## config.mk

```make
export PLATFORM = ihp-sg13g2
export DESIGN_NAME = pipe_ctrl
export DESIGN_NICKNAME = d
export VERILOG_FILES = /design/src/rtl/pipe_ctrl.sv
export SDC_FILE = /design/constraint.sdc
export NUM_CORES = 1
export LEC_CHECK = 0
export BUFFER_PORTS_ARGS = -buffer_cell sg13g2_buf_2
export CORE_AREA = 20 20 83 86
export DETAILED_ROUTE_END_ITERATION = 8
export DIE_AREA = 0 0 103 106
export PLACE_DENSITY_LB_ADDON = 0.15
export SYNTH_ARGS = -nofsm -noshare
export SYNTH_HDL_FRONTEND = slang
export SYNTH_SLANG_ARGS = --single-unit
```

## constraint.sdc

```tcl
create_clock -name clk -period 0.8 [get_ports clk]
set_input_delay 0 -clock clk [delete_from_list [all_inputs] [get_ports clk]]
set_output_delay 0 -clock clk [all_outputs]
set_load 0.01 [all_outputs]
```

## src/rtl/pipe_ctrl.sv

```systemverilog
// Hazard/sequencing controller: arbitrates load-use, EX redirect, memory wait and halt/drain.
// Optional statistics counters are enabled with `define PIPE_CTRL_STATS_EN.
module pipe_ctrl #(
  parameter int REG_AW       = 3,
  parameter int MEM_TIMEOUT  = 15,
  parameter int DRAIN_CYCLES = 3
) (
  input  logic              clk,
  input  logic              rst,
  input  logic [REG_AW-1:0] id_rs,
  input  logic [REG_AW-1:0] id_rt,
  input  logic              id_uses_rs,
  input  logic              id_uses_rt,
  input  logic [REG_AW-1:0] ex_rd,
  input  logic              ex_memread,
  input  logic              ex_redirect,
  input  logic              mem_req,
  input  logic              mem_ack,
  input  logic              halt_req,
  output logic              pc_we,
  output logic              ifid_en,
  output logic              ifid_flush,
  output logic              idex_en,
  output logic              idex_flush,
  output logic              exmem_en,
  output logic              stall_flg,
  output logic              halted,
  output logic              mem_err,
  output logic [15:0]       stall_cnt,
  output logic [15:0]       flush_cnt
);

  localparam int WCW = $clog2(MEM_TIMEOUT + 1);
  localparam int DCW = $clog2(DRAIN_CYCLES + 1);
  localparam logic [WCW-1:0] WAIT_MAX   = WCW'(MEM_TIMEOUT);
  localparam logic [WCW-1:0] WAIT_ONE   = WCW'(1);
  localparam logic [DCW-1:0] DRAIN_LAST = DCW'(DRAIN_CYCLES - 1);

  typedef enum logic [1:0] {
    RUN    = 2'd0,
    MWAIT  = 2'd1,
    DRAIN  = 2'd2,
    HALTED = 2'd3
  } state_e;

  state_e         state_q, state_d, eff_state;
  logic [WCW-1:0] wait_cnt_q, wait_cnt_d;
  logic [DCW-1:0] drain_cnt_q, drain_cnt_d;
  logic           mem_err_q, mem_err_d;
  logic           luh, mem_stall;
  logic           pc_we_c, ifid_en_c, ifid_flush_c, idex_en_c, idex_flush_c;
  logic           exmem_en_c, stall_flg_c, halted_c;

  assign luh = ex_memread & ((id_uses_rs & (id_rs == ex_rd)) |
                             (id_uses_rt & (id_rt == ex_rd)));
  assign mem_stall = mem_req & ~mem_ack;

  // Dropping halt_req mid-drain resumes normal operation in that very cycle.
  assign eff_state = (state_q == DRAIN && !halt_req) ? RUN : state_q;

  always_ff @(posedge clk or posedge rst) begin
    if (rst) begin
      state_q     <= RUN;
      wait_cnt_q  <= '0;
      drain_cnt_q <= '0;
      mem_err_q   <= 1'b0;
    end else begin
      state_q     <= state_d;
      wait_cnt_q  <= wait_cnt_d;
      drain_cnt_q <= drain_cnt_d;
      mem_err_q   <= mem_err_d;
    end
  end

  always_comb begin
    state_d      = state_q;
    wait_cnt_d   = wait_cnt_q;
    drain_cnt_d  = drain_cnt_q;
    mem_err_d    = mem_err_q;
    pc_we_c      = 1'b0;
    ifid_en_c    = 1'b0;
    ifid_flush_c = 1'b0;
    idex_en_c    = 1'b0;
    idex_flush_c = 1'b0;
    exmem_en_c   = 1'b0;
    stall_flg_c  = 1'b0;
    halted_c     = 1'b0;
    unique case (eff_state)
      RUN: begin
        state_d = RUN;
        if (mem_stall) begin
          state_d    = MWAIT;
          wait_cnt_d = WAIT_ONE;
        end else if (ex_redirect) begin
          pc_we_c      = 1'b1;
          ifid_en_c    = 1'b1;
          ifid_flush_c = 1'b1;
          idex_en_c    = 1'b1;
          idex_flush_c = 1'b1;
          exmem_en_c   = 1'b1;
          stall_flg_c  = 1'b1;
        end else if (luh) begin
          idex_en_c    = 1'b1;
          idex_flush_c = 1'b1;
          exmem_en_c   = 1'b1;
          stall_flg_c  = 1'b1;
        end else begin
          pc_we_c    = 1'b1;
          ifid_en_c  = 1'b1;
          idex_en_c  = 1'b1;
          exmem_en_c = 1'b1;
          if (halt_req) begin
            state_d     = DRAIN;
            drain_cnt_d = '0;
          end
        end
      end
      MWAIT: begin
        if (mem_ack) begin
          state_d = RUN;
        end else if (wait_cnt_q >= WAIT_MAX) begin
          mem_err_d = 1'b1;
          state_d   = RUN;
        end else begin
          wait_cnt_d = wait_cnt_q + WAIT_ONE;
        end
      end
      DRAIN: begin
        if (!mem_stall) begin
          idex_en_c    = 1'b1;
          idex_flush_c = 1'b1;
          exmem_en_c   = 1'b1;
          stall_flg_c  = 1'b1;
          if (drain_cnt_q >= DRAIN_LAST) begin
            state_d = HALTED;
          end else if (drain_cnt_q != '1) begin
            drain_cnt_d = drain_cnt_q + 1'b1;
          end
        end
      end
      HALTED: begin
        halted_c = 1'b1;
        if (!halt_req) state_d = RUN;
      end
    endcase
  end

  // Reset forces every control low immediately, independent of the clock.
  assign pc_we      = pc_we_c      & ~rst;
  assign ifid_en    = ifid_en_c    & ~rst;
  assign ifid_flush = ifid_flush_c & ~rst;
  assign idex_en    = idex_en_c    & ~rst;
  assign idex_flush = idex_flush_c & ~rst;
  assign exmem_en   = exmem_en_c   & ~rst;
  assign stall_flg  = stall_flg_c  & ~rst;
  assign halted     = halted_c     & ~rst;
  assign mem_err    = mem_err_q;

`ifdef PIPE_CTRL_STATS_EN
  logic [15:0] stall_cnt_q, flush_cnt_q;
  logic        frozen, redirect_acc;

  assign frozen       = ~(pc_we | ifid_en | idex_en | exmem_en);
  assign redirect_acc = (eff_state == RUN) & ~mem_stall & ex_redirect;

  always_ff @(posedge clk or posedge rst) begin
    if (rst) begin
      stall_cnt_q <= '0;
      flush_cnt_q <= '0;
    end else begin
      if ((stall_flg | frozen) && stall_cnt_q != 16'hFFFF)
        stall_cnt_q <= stall_cnt_q + 16'd1;
      if (redirect_acc && flush_cnt_q != 16'hFFFF)
        flush_cnt_q <= flush_cnt_q + 16'd1;
    end
  end

  assign stall_cnt = stall_cnt_q;
  assign flush_cnt = flush_cnt_q;
`else
  assign stall_cnt = 16'h0000;
  assign flush_cnt = 16'h0000;
`endif

endmodule

```

==> flow_metrics.py <==
metrics = {
    "timing": {
        "fin_crit_ns": 0.902,
        "setup_viol": 14,
        "fin_ws_ns": -0.102,
        "fin_crit_sh": 1.13,
        "timing.slew.headroom": 0.935,
        "final_max_slew_viol_count": 0,
        "fanout_violations": 0,
        "hold_ws_ns": 0.0996,
        "finClkSkew_ns": 0.00173,
        "rsz0062_at_grt": "true",
        "tightest_slew_ns": 0.164,
        "hold_viol": 0,
        "fmax_ghz": 1.11,
    },
    "min_path": {
        "min_path_type": "in2reg",
    },
    "floorplanning": {
        "start_util": 0.389,
        "die-height_microns": 106,
        "num_rows": 16,
        "ioPinCount": 59,
        "fp.dieW_microns": 103,
        "dieArea_sq_um": 10900,
        "n_tap_cell": 0,
        "core_sq_um": 3770,
    },
    "yosys": {
        "syn-cell-area_sq_um": 1470,
        "syn_inst": 116,
        "ys_seq_area_frac": 0.300,
        "yosysWarningCount": 1,
        "synth_seq_cells": 9,
        "avgSynthCellArea_sq_um": 12.7,
        "synth_cell_types": 27,
    },
    "routing": {
        "metal2_length_microns": 2150,
        "highest_layer": "Metal4",
        "wl_per_cell_microns": 22.7,
        "wirelength_microns": 3770,
        "metal3_length_microns": 1600,
        "vias": 779,
        "antenna_left": 0,
        "drc_errors": 0,
        "dr.pass1.iters": 2,
        "drt-initial-drc-count": 46,
        "wl_metal4_microns": 23,
        "viasPerCell": 4.69,
    },
    "clock_tree": {
        "cts_tree": "built",
        "cts_sinks": 9,
        "clk_pin_slew_ns": 0.05,
        "cts_buffer_depth": 2,
        "root_buffer": "buf_2",
        "htree_levels": 1,
        "insertion_delay_ns": 0.15,
        "cts_inserted_buffers": 3,
    },
    "run": {
        "cap_violations": 0,
    },
    "worst_setup_path": {
        "cp_slowest_stage_delay_ns": 0.20,
        "path_class": "reg2reg",
        "path_delay_family": "simple AND/OR/NAND/NOR gates",
        "crit_required_ns": 0.83,
        "critPathSlowestCell": "dfrbpq_2",
        "cpMostUsedCell": "buf_1",
        "cp-end-kind": "register",
        "path_max_fanout": 4,
        "cp-start-kind": "register",
        "cp.arrival_ns": 0.93,
        "cp_num_buf_inv": 2,
        "cp_cell_sequence": "buf_1, nand2b_1, or4_1, buf_1, a22oi_1",
    },
    "global_routing": {
        "overflow": 0,
        "track_usage": 0.0468,
        "grt_pass1_vias": 811,
        "antenna_found_initial": 0,
        "grt_pass1_wl_microns": 5480,
        "grt_max_degree": 7,
    },
    "place": {
        "dp_hpwl_microns": 3160,
        "numPortBuffers": 26,
        "postPlaceCellArea_sq_um": 1790,
        "gp_congestion": 0.594,
    },
    "power": {
        "p_leak_nw": 122,
        "power.density_nw_per_um2": 795,
        "ir_drop_mv": 3.99,
    },
    "run_status": {
        "violations": "setup timing",
        "status": "finished with violations",
    },
    "cells_and_area": {
        "num_antenna_cells": 0,
        "nNetsFinal": 185,
        "final_area_sq_um": 1950,
        "areaGrowthSynthToFinish_pct": 32.9,
        "drive_gt1_frac": 0.301,
    },
}
[Yosys cell counts]
cell type	count	share of area
buf_8	1	0.016
a21o_1	1	0.0087
nand3b_1	1	0.0087
dfrbpq_1	9	0.30
nand2b_2	2	0.020
nand2_1	7	0.035
mux2_1	1	0.012
or2_1	2	0.012
a221oi_1	1	0.0099
inv_1	3	0.011
and4_1	3	0.030
nor2_1	5	0.025
buf_1	35	0.17
nor3_1	2	0.012
nor3_2	4	0.045
nand4_1	3	0.022
nand2b_1	6	0.037
xnor2_1	6	0.059
a21oi_1	5	0.031
nor2b_1	4	0.025
a22oi_1	2	0.015
and2_1	2	0.012
and3_1	3	0.026
o21ai_1	5	0.031
tielo	1	0.0049
or4_1	1	0.0099
or3_1	1	0.0087
[placed cells by master, fill, tap and decap left out, types with 3 or more instances in the layout]
cell type,count
tielo,32
buf_2,31
buf_1,20
nand2_1,7
dfrbpq_1,7
xnor2_1,6
nand2b_1,5
nor3_2,5
o21ai_1,5
inv_1,4
and4_1,3
nor2_1,3
nand2b_2,3
nand4_1,3
a21oi_1,3
and3_1,3
[report_power, final]
| group | switching (mW) | internal, mW | total (mW) |
|---|---|---|---|
| registers | 0.0520 | 0.765 | 0.817 |
| logic | 0.274 | 0.289 | 0.563 |
| clock network | 0.0921 | 0.0781 | 0.170 |
| total | 0.418 | 1.13 | 1.55 |
[stage by stage]
| step | util | setup TNS, ns | instances | setup WS, ns | power (mW) |
|---|---|---|---|---|---|
| after floorplan | - | 0 | 147 | 0.00638 | 1.14 |
| after global placement | 0.473 | -0.111 | 154 | -0.0455 | 1.28 |
| after detailed placement | 0.473 | -0.246 | 154 | -0.0785 | 1.28 |
| after CTS | 0.500 | -0.811 | 162 | -0.110 | 1.50 |
| after global routing | 0.517 | -1.85 | 166 | -0.178 | 1.64 |
| final | 0.517 | -0.941 | 166 | -0.102 | 1.55 |
[worst reg2reg max path: stages (launching register included)]
cell and delay [ns]:
dfrbpq_2 0.20, buf_1 0.10, nand2b_1 0.11, or4_1 0.19
buf_1 0.09, a22oi_1 0.09
[layer usage]
metal,vias to the layer above,global-route usage
Metal3,6,0.0721
Metal5,-,0
Metal1,429,-
Metal4,0,0
Metal2,344,0.123
[logic make-up (layout without fill, tap and decap cells)]
group           Yosys count  in the layout  synth area share
other cells               1             32           0.00494
xor+xnor                  6              6            0.0593
flops                     9              9             0.300
buf+inv                  39             58             0.200
mux                       1              1            0.0124
simple gates             46             46             0.328
compound gates           14             14            0.0951
[path summary, 6_finish.rpt]
| kind | start | to | slack (ns) | depth (start not counted) |
|---|---|---|---|---|
| setup reg to reg | state_q[0]$_DFFE_PP0P_ | state_q[1]$_DFFE_PP0P_ | -0.10 | 5 |
| max in group asynchronous | rst | wait_cnt_q[0]$_DFFE_PP0P_ | 0.46 | 3 |
| hold reg to reg | wait_cnt_q[3]$_DFFE_PP0P_ | wait_cnt_q[3]$_DFFE_PP0P_ | 0.29 | 2 |
| setup / recovery | state_q[0]$_DFFE_PP0P_ | state_q[1]$_DFFE_PP0P_ | -0.10 | 5 |
| hold / removal | ex_memread | state_q[1]$_DFFE_PP0P_ | 0.1 | 3 |
| min in group asynchronous | rst | state_q[0]$_DFFE_PP0P_ | 0.18 | 2 |
[flip-flops by register name, summed over array words and instances, names as in the netlist]
| register | flops |
|---|---|
| drain_cnt_q | 2 |
| mem_err | 1 |
| state_q | 2 |
| wait_cnt_q | 4 |
[area by class of cell]
class | instances | area (sq um)
inverters | 3 | 16.3
flip-flops and latches | 9 | 445
clock inverters | 1 | 5.44
fillers | 236 | 1820
clock buffers | 3 | 27.2
multi-input cells | 67 | 764
repair buffers | 51 | 461
tie cells | 32 | 232
[repair_timing]
item,CTS,global route
setup buffers,4,4
resized for setup,9,4
pin swaps,6,4
hold buffers,0,0
setup endpoints to repair,15,15
Power figures use the tool's default switching activity.
